`src/rtl/ltssm_detect_polling_ctrl.sv`:
```
// LTSSM front end: Detect.Quiet/Active, Polling.Active/Configuration, then a
// link-trained hand-off state. Drives the shared Timer, PIPE rx-detect and TX OS requests.
module ltssm_detect_polling_ctrl #(
  parameter int unsigned TS1_TX_MIN   = 1024,
  parameter int unsigned RX_CONSEC    = 8,
  parameter int unsigned TS2_TX_AFTER = 16,
  parameter int unsigned CNT_WIDTH    = 11
) (
  input  logic       Pclk,
  input  logic       Reset,
  input  logic       RxElecIdle,
  input  logic       PhyStatus,
  input  logic [2:0] RxStatus,
  input  logic       TS1Sent,
  input  logic       TS2Sent,
  input  logic       TS1Rcvd,
  input  logic       TS2Rcvd,
  input  logic       OtherRcvd,
  input  logic       TimeOut,
  output logic       TimerStart,
  output logic       TimerEnable,
  output logic [2:0] TimerIntervalCode,
  output logic       TxDetectRx,
  output logic       SendTS1,
  output logic       SendTS2,
  output logic       LinkUp,
  output logic [2:0] State
);

  localparam logic [CNT_WIDTH-1:0] TX1_MAX  = CNT_WIDTH'(TS1_TX_MIN);
  localparam logic [CNT_WIDTH-1:0] RX_MAX   = CNT_WIDTH'(RX_CONSEC);
  localparam logic [CNT_WIDTH-1:0] TX2_MAX  = CNT_WIDTH'(TS2_TX_AFTER);
  localparam logic [CNT_WIDTH-1:0] CNT_ONE  = CNT_WIDTH'(1);
  localparam logic [2:0]           RX_FOUND = 3'b011;

  typedef enum logic [2:0] {
    DQUIET  = 3'd0,
    DACTIVE = 3'd1,
    PACTIVE = 3'd2,
    PCONFIG = 3'd3,
    DONE    = 3'd4
  } state_e;

  state_e               state_q, state_d;
  logic [CNT_WIDTH-1:0] tx1_cnt_q, tx1_cnt_d;
  logic [CNT_WIDTH-1:0] rx_cnt_q, rx_cnt_d;
  logic [CNT_WIDTH-1:0] tx2_cnt_q, tx2_cnt_d;
  logic                 seen_ts2_q, seen_ts2_d;

  logic                 timer_start_q;
  logic                 timer_en_q;
  logic [2:0]           interval_q;
  logic                 tx_detect_q;
  logic                 send_ts1_q;
  logic                 send_ts2_q;
  logic                 link_up_q;
  logic                 timeout_ok;

  function automatic logic [2:0] interval_code(input state_e s);
    logic [2:0] code;
    case (s)
      DQUIET:  code = 3'b001;
      DACTIVE: code = 3'b100;
      PACTIVE: code = 3'b010;
      PCONFIG: code = 3'b011;
      DONE:    code = 3'b000;
      default: code = 3'b001;
    endcase
    return code;
  endfunction

  // The timer is still restarting during the entry cycle, so its TimeOut is stale then.
  assign timeout_ok = TimeOut & ~timer_start_q;

  // Next state and ordered-set counters.
  always_comb begin
    state_d    = state_q;
    tx1_cnt_d  = tx1_cnt_q;
    rx_cnt_d   = rx_cnt_q;
    tx2_cnt_d  = tx2_cnt_q;
    seen_ts2_d = seen_ts2_q;

    case (state_q)
      DQUIET: begin
        if (timeout_ok || (!RxElecIdle && !timer_start_q)) begin
          state_d = DACTIVE;
        end
      end

      DACTIVE: begin
        if (PhyStatus) begin
          state_d = (RxStatus == RX_FOUND) ? PACTIVE : DQUIET;
        end else if (timeout_ok) begin
          state_d = DQUIET;
        end
      end

      PACTIVE: begin
        if (TS1Sent && (tx1_cnt_q != TX1_MAX)) begin
          tx1_cnt_d = tx1_cnt_q + CNT_ONE;
        end
        if (OtherRcvd) begin
          rx_cnt_d = '0;
        end else if ((TS1Rcvd || TS2Rcvd) && (rx_cnt_q != RX_MAX)) begin
          rx_cnt_d = rx_cnt_q + CNT_ONE;
        end
        if ((tx1_cnt_q == TX1_MAX) && (rx_cnt_q == RX_MAX)) begin
          state_d = PCONFIG;
        end else if (timeout_ok) begin
          state_d = DQUIET;
        end
      end

      PCONFIG: begin
        if (TS1Rcvd || OtherRcvd) begin
          rx_cnt_d = '0;
        end else if (TS2Rcvd && (rx_cnt_q != RX_MAX)) begin
          rx_cnt_d = rx_cnt_q + CNT_ONE;
        end
        if (TS2Rcvd) begin
          seen_ts2_d = 1'b1;
        end
        // Only TS2s sent after the partner's first TS2 is seen count toward exit.
        if (TS2Sent && seen_ts2_q && (tx2_cnt_q != TX2_MAX)) begin
          tx2_cnt_d = tx2_cnt_q + CNT_ONE;
        end
        if ((rx_cnt_q == RX_MAX) && (tx2_cnt_q == TX2_MAX)) begin
          state_d = DONE;
        end else if (timeout_ok) begin
          state_d = DQUIET;
        end
      end

      DONE: begin
        state_d = DONE;
      end

      default: begin
        state_d = DQUIET;
      end
    endcase

    if (state_d != state_q) begin
      tx1_cnt_d  = '0;
      rx_cnt_d   = '0;
      tx2_cnt_d  = '0;
      seen_ts2_d = 1'b0;
    end
  end

  // State, counters and outputs; outputs follow the state being entered.
  always_ff @(posedge Pclk) begin
    if (!Reset) begin
      state_q       <= DQUIET;
      tx1_cnt_q     <= '0;
      rx_cnt_q      <= '0;
      tx2_cnt_q     <= '0;
      seen_ts2_q    <= 1'b0;
      timer_start_q <= 1'b1;
      timer_en_q    <= 1'b1;
      interval_q    <= 3'b001;
      tx_detect_q   <= 1'b0;
      send_ts1_q    <= 1'b0;
      send_ts2_q    <= 1'b0;
      link_up_q     <= 1'b0;
    end else begin
      state_q       <= state_d;
      tx1_cnt_q     <= tx1_cnt_d;
      rx_cnt_q      <= rx_cnt_d;
      tx2_cnt_q     <= tx2_cnt_d;
      seen_ts2_q    <= seen_ts2_d;
      timer_start_q <= (state_d != state_q);
      timer_en_q    <= (state_d != DONE);
      interval_q    <= interval_code(state_d);
      tx_detect_q   <= (state_d == DACTIVE);
      send_ts1_q    <= (state_d == PACTIVE);
      send_ts2_q    <= (state_d == PCONFIG);
      link_up_q     <= (state_d == DONE);
    end
  end

  assign State             = state_q;
  assign TimerStart        = timer_start_q;
  assign TimerEnable       = timer_en_q;
  assign TimerIntervalCode = interval_q;
  assign TxDetectRx        = tx_detect_q;
  assign SendTS1           = send_ts1_q;
  assign SendTS2           = send_ts2_q;
  assign LinkUp            = link_up_q;

endmodule

```
`config.mk`:
```
export PLATFORM = asap7
export DESIGN_NAME = ltssm_detect_polling_ctrl
export DESIGN_NICKNAME = d
export VERILOG_FILES = /design/src/rtl/ltssm_detect_polling_ctrl.sv
export SDC_FILE = /design/constraint.sdc
export NUM_CORES = 1
export LEC_CHECK = 0
export ABC_AREA = 0
export BUFFER_PORTS_ARGS = -buffer_cell BUFx2_ASAP7_75t_R
export CAP_MARGIN = 20
export CORE_ASPECT_RATIO = 1.2
export CORE_MARGIN = 1.2
export CORE_UTILIZATION = 40
export CORNER = BC
export DETAILED_ROUTE_END_ITERATION = 7
export PLACE_DENSITY = 0.6
export SYNTH_ARGS = -nofsm -noshare
export SYNTH_HDL_FRONTEND = slang
export SYNTH_SLANG_ARGS = --single-unit
```
`constraint.sdc`:
```
# times in ps, capacitances in fF
create_clock -name Pclk -period 395 [get_ports Pclk]
set_input_delay 19.75 -clock Pclk [delete_from_list [all_inputs] [get_ports Pclk]]
set_output_delay 19.75 -clock Pclk [all_outputs]
set_load 0.5 [all_outputs]
```
* Word-level counts from Yosys, hierarchy flattened
Index checks and enable logic that the tools add are counted.
** Word-level totals
- Input bits :: 13
- Memories :: 0
- Latch bits :: 0
- Register bits :: 46
- Logic and storage cells :: 70
- Bits in read-only memories :: 0
- RAM bits :: 0
- Output and inout port bits :: 12
** Cells by class
- Reduce and logical (&&, ||, !) cells :: 20
- $add $sub $neg :: 3
- Multiplexer cells :: 13
- Order comparisons :: 0
- Equality and inequality tests :: 19
- Shift-type cells :: 0
- Bitwise gates (word level) :: 3
- Multiply operators :: 0
- Div/mod/pow operators :: 0
** Operators by type and width (count)
- 11-bit two-way mux :: 4
- 11-bit by 1-bit adder with 11-bit output (second input constant) :: 3
- 11-bit case mux with 2 select lines :: 1
- 3-bit by 2-bit equality test with 1-bit output (second input constant) :: 5
- 3-bit two-way mux :: 5
- 3-bit case mux with 5 select lines :: 1
- 3-bit case mux with 4 select lines :: 1
- 11-bit equality test (second input constant) :: 1
- 11-bit by 4-bit equality test with 1-bit output (second input constant) :: 1
- 11-bit by 5-bit equality test with 1-bit output (second input constant) :: 1
- 11-bit inequality test (second input constant) :: 1
- 11-bit by 4-bit inequality test with 1-bit output (second input constant) :: 1
- 11-bit by 5-bit inequality test with 1-bit output (second input constant) :: 1
- 3-bit inequality test (second input constant) :: 3
- 1-bit logical AND :: 8
- 3-bit by 1-bit equality test with 1-bit output (second input constant) :: 2
- 3-bit equality test (second input constant) :: 2
- 2-bit AND reduction :: 3
- 3-bit logical NOT :: 1
- 1-bit logical OR :: 3
- 3-bit inequality test :: 1
- 3-bit AND reduction :: 1
- 1-bit logical NOT :: 2
- 2-bit two-way mux :: 1
- other kinds (4) :: 5

* Logic depth before layout (Yosys ltp)
Gate-level depths: netlist (run 1).
- Depth in word-level cells :: 7
- Depth in mapped cells :: 8
- Gate-level depth less buffers :: 7

* Least setup slack after synthesis (run 1)
No wires, ideal clock.
- Kind :: flip-flop to flip-flop
- Start point :: reg rx_cnt_q[0]
- End point :: reg rx_cnt_q[2]
- Period minus slack after synthesis :: 246.5 ps
- Cell stages (with the launch flop) :: 9
- Setup time :: 15.4 ps
- Setup slack :: 148.5 ps
- Data arrival time :: 231.1 ps
- Path buffers :: 2
- Data required time :: 379.6 ps
- Cells stage by stage :: DFFHQNx1 > BUFx6f > AND4x1 > AND5x2 > AND4x2 > OA31x2 > AND3x4 > BUFx12f > AND4x2
** Between the ends
- Longest elaborated chain between the ends :: 6
- Elaborated cells on any way between the ends :: 20
- Those cells by class :: 1 x add/sub; 5 x eq/ne; 8 x mux; 6 x reduce/logical
** Ends and longest elaborated chain
- start: declaration :: RTL line 46 : logic [CNT_WIDTH-1:0] rx_cnt_q, rx_cnt_d;
- start signal: assignment :: RTL line 169 : rx_cnt_q <= rx_cnt_d;
- branches (longest 6 deep; another with 11-bit by 1-bit adder with 11-bit output)
Several ways; the timed one is not identified. The select of a mux whose other input is x is not followed.
A chain may end at the register's enable or synchronous reset.

* Final worst setup path (run 1)
- Start point :: reg rx_cnt_q[0]
- End point :: reg tx1_cnt_q[0]
** Between the ends
- Longest elaborated chain between the ends :: 6
- Elaborated cells on any way between the ends :: 8
- Those cells by class :: 2 x eq/ne; 3 x mux; 3 x reduce/logical
** Ends and longest elaborated chain
- 11-bit by 4-bit equality test with 1-bit output * :: RTL line 107, 127
- 1-bit logical AND (on tied branches) :: RTL line 127, 107
- 3-bit two-way mux (on tied branches) :: RTL line 127, 107
- 3-bit case mux with 5 select lines * :: RTL line 83 : case (state_q)
- 3-bit inequality test * :: RTL line 143 : if (state_d != state_q) begin
- 2-bit OR reduction (no line) *
- end signal: assignment :: RTL line 168 : tx1_cnt_q <= tx1_cnt_d;
- end: declaration :: RTL line 45 : logic [CNT_WIDTH-1:0] tx1_cnt_q, tx1_cnt_d;
Mark *: on every way between the ends. The rest lies on a longest branch, timed or not.

==> metrics, run 1 <==
Cell Chain, Critical Path=AND4x1, AND5x2, AND4x2, OA31x2, AND3x4, AND4x2; worst flop-to-flop path startpoint=rx_cnt_q[0]; layout cell share with drive strength beyond 1=0.344; IO Count=25; Critical Path End Type=flip-flop; slowest cell delay on critical path=58 ps; largest family of logic cells by synthesized area=simple AND/OR/NAND/NOR gates; Post-Syn Nets=253; Primary FF master, synth=DFFHQNx1; clock tree buffer depth=2; Setup Total Neg Slack=0 ps; CP Data Arrival Time=298 ps; Overall Power=0.000296 W; Achievable Freq=3.76 GHz; Slew HR=0.832; clk_skew=4.15 ps; register area share after synthesis=0.396; Fillers=418; Root Driver=BUFx2; worst skew pair latency=41 ps; P&R area growth vs syn=9.25%; Total GRT Usage=0.0501; YS warnings=1; Die Y=12.4 um; Starting Density=0.415; CP bufs+invs=0; Top delay family on crit path=simple AND/OR/NAND/NOR gates; cts repair resizes=0; Placer Congestion=0.556; max-slew violations=0; adder-cell share of the synthesized area=0; CTS H-tree lvls=2; Critical Path Source=rx_cnt_q[0]; Ant. Diodes=0; DRT iter0 DRCs=72; post-synthesis simple-gate area fraction=0.356; wire length on M2=221 um; RSZ-0062 raised after global routing=false; Max stage delay cell, worst path=DFFHQNx1; Req. time, crit path=427 ps; drt drc=0; largest net degree at the start of global routing=35; Final #Nets=274; final worst path period share=0.673; total CTS buffers=5; clock-pin slew on the worst setup and hold paths=29 ps; vias in the first global route=1969; Port Buffers=24; Hold WC Path Type=in -> reg; global-route wire length before repair=861 um; most frequent cell on the critical path=AND4x2; MaxCap Viol Count=0; Final setup viols=0; VDD IR-drop max=2070 uV; most common cell after layout, fill and taps aside=DFFHQNx1; Clock Sinks=45; Via Count=2135; most frequent cells in the layout=DFFHQNx1 (45), BUFx2 (34), AND3x1 (25), INVx1 (22), NAND2x1 (19); drt total wl=520 um; die width=10.7 um; antenna-violating nets left=0; leakage=21.9 nW; outcome=completed; Synth Instances=240; final hold vios=0; CTS tree=done; via/cell ratio=6.39; Worst-Margin Slew=53.9 ps; M4 WL post-DR=33 um; Synth Register Bits=45; fin cells=334; post-DP HPWL=384 um; FFs w/ async S/R, synth=0; area fraction in compound gates after synthesis=0.119; Worst Setup Start Kind=flip-flop; placed instance area=35.4 um^2; Distinct cells, synth=39; Die ar.=132 um^2; P per Cell Area=8190 mW/mm^2; Final Instance Area=36.2 um^2; min-delay src=TS1Sent; Core Box Area=79.8 um^2; TritonRoute pass-1 iters=2; Max Fanout on Critical Path=34; cell row count=36; Avg Synthesized Cell Area=0.138 um^2; DR WL/cell=1.56 um; Cells after DPL=324; Final min period=266 ps; Cell Area, Synth=33.1 um^2; critical path class=reg -> reg; end-of-flow core utilization=0.453; M3 wire length=249 um; remaining global-route overflow=0; XOR/XNOR Fraction of Synth Area=0.0489
[layout make-up]
type,instances,area (um^2),share of cell area
Timing Repair Buffer,26,1.90,0.0524
Inverter,25,1.14,0.0315
Multi-Input combinational cell,158,17.3,0.479
Sequential cell,45,13.1,0.363
Clock buffer,8,0.583,0.0161
Tap cell,72,2.10,0.0581
[synthesized netlist by cell type, types with 2 or more instances]
| master | count | area, um^2 |
|---|---|---|
| BUFx6f | 4 | 0.583 |
| OAI21x1 | 8 | 0.933 |
| AND4x2 | 7 | 0.816 |
| AND4x1 | 11 | 1.12 |
| BUFx2 | 2 | 0.146 |
| DFFHQNx1 | 45 | 13.1 |
| NAND2x1 | 19 | 1.66 |
| OA21x2 | 4 | 0.408 |
| OA31x2 | 3 | 0.656 |
| XOR2x2 | 8 | 1.28 |
| BUFx3 | 2 | 0.175 |
| OR5x1 | 7 | 0.816 |
| OA211x2 | 2 | 0.233 |
| AND3x4 | 3 | 0.612 |
| INVx2 | 3 | 0.175 |
| OR3x2 | 4 | 0.408 |
| AND2x2 | 12 | 1.05 |
| BUFx4f | 2 | 0.233 |
| OR4x2 | 2 | 0.233 |
| AND3x1 | 25 | 2.19 |
| AOI21x1 | 6 | 0.700 |
| AO21x1 | 4 | 0.350 |
| INVx1 | 22 | 0.962 |
| OR4x1 | 8 | 0.816 |
| OR3x1 | 10 | 0.875 |
| OR2x2 | 3 | 0.262 |
| AND5x1 | 2 | 0.233 |
[per-layer routing]
metal  part of all wire  GRT usage  vias up
M3                 0.48     0.0993       89
M2                 0.43      0.111     1140
M5                0.029     0.0180        0
M4                0.063     0.0164       13
M6                    0          0        0
M7                    0          0        -
M1                    -          -      893
[final timing paths]
kind,to,slack [ps],cells after the start
min,tx1_cnt_q[0],6,3
max,tx1_cnt_q[0],129,6
max reg2reg,tx1_cnt_q[0],129,6
min reg2reg,seen_ts2_q,37,1
[tightest hold or removal path, stage by stage]
cell and delay (ps):
BUFx2 12, AO21x1 15, AND4x2 13
[what timing repair did]
item / in CTS / in global routing
setup endpoints to repair: 0 / 0
hold buffers: 2 / 0
endpoints found under the hold margin: 4 / 0
setup buffers: 0 / 0
[flip-flops by register name, indices dropped and copies added, names as in the netlist]
signal and cells:
tx1_cnt_q 11, rx_cnt_q 11, TimerEnable 1, TimerStart 1, SendTS1 1, TxDetectRx 1, TimerIntervalCode 3, State 3
seen_ts2_q 1, tx2_cnt_q 11, SendTS2 1
[per-stage QoR]
step,hold slack [ps],worst slack (ps)
after floorplan,24.4,149
after global placement,36.0,134
after detailed placement,36.1,131
after CTS,3.94,131
after global routing,2.45,123
final,5.64,129
[power by group]
part	switching (W)	internal [W]
registers	0.00000279	0.000175
logic	0.0000215	0.0000170
clock network	0.0000527	0.0000268
[cell families (layout without fill, tap and decap cells)]
kind of cell    count (synthesis)  in the layout
simple gates                  117            117
flops                          45             45
compound gates                 31             31
xor+xnor                       10             10
buf+inv                        37             59
No activity file was read; power rests on OpenSTA's default activity.
==> run 2: changes to the inputs <==
Clock period 395 ps to 275 ps, I/O delays scaled along.
==> run 2 against run 1 <==
Effect of this change: sequential share of layout area decreased by 1.0 points; count of clock-buffer cells in the layout unchanged; cell count increased by 3.6%; register-to-register slack got worse by 110 ps; largest cell class unchanged.
==> metrics, run 2 (same netlist as run 1, synthesis figures left out) <==
Reg-to-Reg End=tx1_cnt_q[0]; global routing usage on M3=0.103; clock-pin slew on the worst setup and hold paths=28 ps; final worst path period share=0.925; IO Count=25; Max stage delay cell, worst path=DFFHQNx1; VDD IR-drop max=2430 uV; Root Driver=BUFx2; CTS H-tree lvls=2; Critical Path End Type=flip-flop; drt drc=0; DR WL/cell=1.56 um; final hold vios=0; Placer Congestion=0.544; post-DP HPWL=403 um; largest registers=rx_cnt_q: 11 flops, tx1_cnt_q: 11 flops, tx2_cnt_q: 11 flops; Overall Power=0.000428 W; cts repair resizes=0; M4 GRT Util=0.0185; M2 GRT Util=0.119; Final #Nets=286; Reg2Reg Setup Slack=21 ps; Starting Density=0.415; worst flop-to-flop path startpoint=rx_cnt_q[8]; end-of-flow core utilization=0.466; Die ar.=132 um^2; Req. time, crit path=307 ps; drt total wl=540 um; die width=10.7 um; pre-CTS WS=21.5 ps; fin cells=346; clock tree buffer depth=2; worst skew pair latency=40 ps; layout cell share with drive strength beyond 1=0.372; Critical Path Source=rx_cnt_q[8]; Worst-Margin Slew=53.6 ps; critical path class=reg -> reg; Cell Chain, Critical Path=AND4x1, AND5x2, AND4x2, OA31x2, AND3x4, AND4x2; CTS tree=done; max-slew violations=0; Achievable Freq=3.93 GHz; wire length on M2=229 um; DRT iter0 DRCs=42; RSZ-0062 raised after global routing=false; final worst setup slack=20.7 ps; via/cell ratio=6.20; Cells after DPL=335; Via Count=2144; busiest grt layer=M2; Worst Setup Start Kind=flip-flop; Clock Sinks=45; reg2reg path depth=6; TritonRoute pass-1 iters=3; most common cell after layout, fill and taps aside=DFFHQNx1; Port Buffers=24; vias in the first global route=2066; postcts setup bufs=0; Core Box Area=79.8 um^2; CP Data Arrival Time=287 ps; remaining global-route overflow=0; clk_skew=3.43 ps; Setup crit end=tx1_cnt_q[0]; leakage=23.6 nW; M3 wire length=261 um; total CTS buffers=5; most frequent cell on the critical path=AND4x2; global-route wire length before repair=907 um; largest net degree at the start of global routing=35; most frequent cells in the layout=DFFHQNx1 (45), BUFx2 (35), AND3x1 (25), INVx1 (22), NAND2x1 (19); Final setup viols=0; MaxCap Viol Count=0; P&R area growth vs syn=12.4%; Hold WC Path Type=in -> reg; slowest cell delay on critical path=49 ps; Die Y=12.4 um; P per Cell Area=11500 mW/mm^2; Hold-fix buffers, CTS=3; Max Fanout on Critical Path=34; M4 WL post-DR=36 um; outcome=completed; antenna-violating nets left=0; Final min period=254 ps; Total GRT Usage=0.0527; Ant. Diodes=0; cell row count=36; Slew HR=0.832; Setup Total Neg Slack=0 ps
-- run 2: cell count changes in the layout (fill, tap and decap cells not counted) --
cell | previous run | this run
BUFx3 | 0 | 11
BUFx2 | 34 | 35
-- run 2: metrics by stage --
stage | instance area (um^2) | hold WS [ps]
2_1_floorplan | 33.1 | 18.4
3_3_place_gp | 36.4 | 35.3
3_5_place_dp | 36.4 | 35.6
4_1_cts | 37.2 | 1.57
5_1_grt | 37.2 | 0.418
6_report | 37.2 | 3.07
-- run 2: worst min-delay path by stage --
stage,start,to,cells after the start
after floorplan,TS2Rcvd,seen_ts2_q,2
after global placement,seen_ts2_q,seen_ts2_q,1
after detailed placement,TS2Rcvd,seen_ts2_q,3
after CTS,TS2Rcvd,seen_ts2_q,4
after global routing,TS2Rcvd,seen_ts2_q,4
final,TS2Rcvd,seen_ts2_q,4
-- run 2: final cells by class --
| type | count | area [um^2] |
|---|---|---|
| tap | 72 | 2.10 |
| timing repair buffer | 38 | 2.93 |
| multi-input combinational | 158 | 17.3 |
| inverter | 25 | 1.14 |
| clock buffer | 8 | 0.583 |
| sequential | 45 | 13.1 |
| fill | 419 | 42.6 |
-- run 2: power breakdown --
group          leakage [nW]  switching, W  internal, W
Combinational          16.0     0.0000312    0.0000255
Sequential             7.32    0.00000406     0.000252
Clock                 0.348     0.0000771    0.0000385
Total                  23.6      0.000112     0.000316
-- run 2: metal layers --
layer | vias to the layer above | share of wire
M1 | 917 | -
M2 | 1134 | 0.42
M3 | 79 | 0.48
M4 | 14 | 0.067
M5 | 0 | 0.024
M6 | 0 | 0
M7 | - | 0
-- run 2: critical path, delay by kind of cell, from the launching register on --
kind	cells	cell delay, ps
AO/OA/AOI/OAI	1	24
flip-flops	1	49
AND/OR/NAND/NOR	5	168
==> run 3: changes to the inputs <==
==> constraint.sdc (replaced) <==
# times in ps, capacitances in fF
create_clock -name Pclk -period 275 [get_ports Pclk]
set_input_delay 82.5 -clock Pclk [delete_from_list [all_inputs] [get_ports Pclk]]
set_output_delay 82.5 -clock Pclk [all_outputs]
set_load 0.5 [all_outputs]
==> run 3 against run 2 <==
Effect of this change: critical endpoint unchanged; flip-flop and latch count did not move; register-to-register slack got worse by 7 ps; clock skew rose by 1.7 ps; setup slack got worse by 7.5 ps; largest cell class unchanged.
==> metrics, run 3 (same netlist as run 1, synthesis figures left out) <==
outcome=completed; CTS H-tree lvls=2; Req. time, crit path=307 ps; post-DP HPWL=399 um; switching power total=0.000115 W; final worst path period share=0.952; clock-pin slew on the worst setup and hold paths=32 ps; Final #Nets=286; vias in the first global route=2109; TritonRoute pass-1 iters=3; postcts setup bufs=0; Overall Power=0.000460 W; Ant. Diodes=0; Hold-fix buffers, CTS=0; Fillers=436; P per Cell Area=12300 mW/mm^2; final hold vios=0; DRT iter0 DRCs=51; clock tree buffer depth=2; Final min period=262 ps; max-slew violations=0; Clock Sinks=45; Critical Path End Type=flip-flop; via/cell ratio=6.30; global-route wire length before repair=890 um; drt drc=0; P_int=0.000345 W; largest net degree at the start of global routing=35; Sequential Power Share=0.557; total CTS buffers=5; clock power share=0.320; drt total wl=526 um; Placer Congestion=0.574; Core Box Area=79.8 um^2; Die Y=12.4 um; Achievable Freq=3.82 GHz; RSZ-0062 raised after global routing=false; IO Count=25; Die ar.=132 um^2; Total GRT Usage=0.0507; VDD IR-drop max=3220 uV; Starting Density=0.415; end-of-flow core utilization=0.470; MaxCap Viol Count=0; antenna-violating nets left=0; Via Count=2179; Worst Setup Start Kind=flip-flop; CTS tree=done; Setup Total Neg Slack=0 ps; largest registers=rx_cnt_q: 11 flops, tx1_cnt_q: 11 flops, tx2_cnt_q: 11 flops; P&R area growth vs syn=13.3%; Comb pwr share=0.123; Worst-Margin Slew=59.5 ps; die width=10.7 um; cts repair resizes=0; FF+latch area=13.1 um^2; CP Data Arrival Time=294 ps; cell row count=36; most common cell after layout, fill and taps aside=DFFHQNx1; multi-input logic area=17.3 um^2; Root Driver=BUFx2; layout cell share with drive strength beyond 1=0.372; worst skew pair latency=42 ps; Slew HR=0.814; switching share of total power=0.251; Port Buffers=24; most frequent cells in the layout=DFFHQNx1 (45), BUFx2 (29), AND3x1 (25), INVx1 (22), NAND2x1 (19); critical path class=reg -> reg; Final setup viols=0; DR WL/cell=1.52 um; Max Fanout on Critical Path=34; leakage=24.1 nW; clk_skew=5.15 ps; remaining global-route overflow=0; Hold WC Path Type=reg -> reg
==> run 3: cell count changes in the layout (fill, tap and decap cells not counted) <==
| cell | before | now |
|---|---|---|
| BUFx2 | 35 | 29 |
| BUFx3 | 11 | 14 |
| BUFx4f | 0 | 2 |
| BUFx12 | 0 | 1 |
==> run 3: routing by layer <==
layer | global-route usage | wire length [um]
M4 | 0.0170 | 31
M3 | 0.103 | 253
M2 | 0.114 | 231
M6 | 0 | 0
M7 | 0 | 0
M5 | 0.0130 | 10
==> run 3: cell type report <==
class	instances	share of cell area
repair buffers	38	0.0793
flip-flops and latches	45	0.350
multi-input cells	158	0.462
well taps	72	0.0560
clock buffers	8	0.0222
inverters	25	0.0303
==> run 3: final timing paths <==
kind / depth (start not counted) / slack [ps] / start / endpoint
hold / removal: 1 / 37 / seen_ts2_q / seen_ts2_q
setup reg to reg: 6 / 13 / rx_cnt_q[2] / tx1_cnt_q[0]
setup / recovery: 6 / 13 / rx_cnt_q[2] / tx1_cnt_q[0]
hold reg to reg: 1 / 37 / seen_ts2_q / seen_ts2_q
==> run 3: stage by stage <==
stage | instance area [um^2] | cells | hold slack [ps] | setup slack (ps)
floorplan | 33.1 | 240 | 34.4 | 9.81
global placement | 36.7 | 338 | 35.9 | 1.37
detailed placement | 36.7 | 338 | 35.9 | 0.0923
CTS | 37.5 | 346 | 37.1 | 19.5
global route | 37.5 | 346 | 39.4 | 12.8
finish | 37.5 | 346 | 36.7 | 13.2
==> run 3: critical path, stage by stage, from the launching register on <==
cell	delay, ps
DFFHQNx1	50
AND4x1	26
AND5x2	36
AND4x2	36
OA31x2	24
AND3x4	36
AND4x2	33
==> run 3: power by group through the flow <==
stage	logic, W	registers [W]	clock network, W
final	0.0000567	0.000256	0.000147
after global routing	0.0000595	0.000257	0.000157
after CTS	0.0000574	0.000256	0.000150
after detailed placement	0.0000573	0.000266	0
after global placement	0.0000574	0.000266	0
after floorplan	0.0000556	0.000264	0
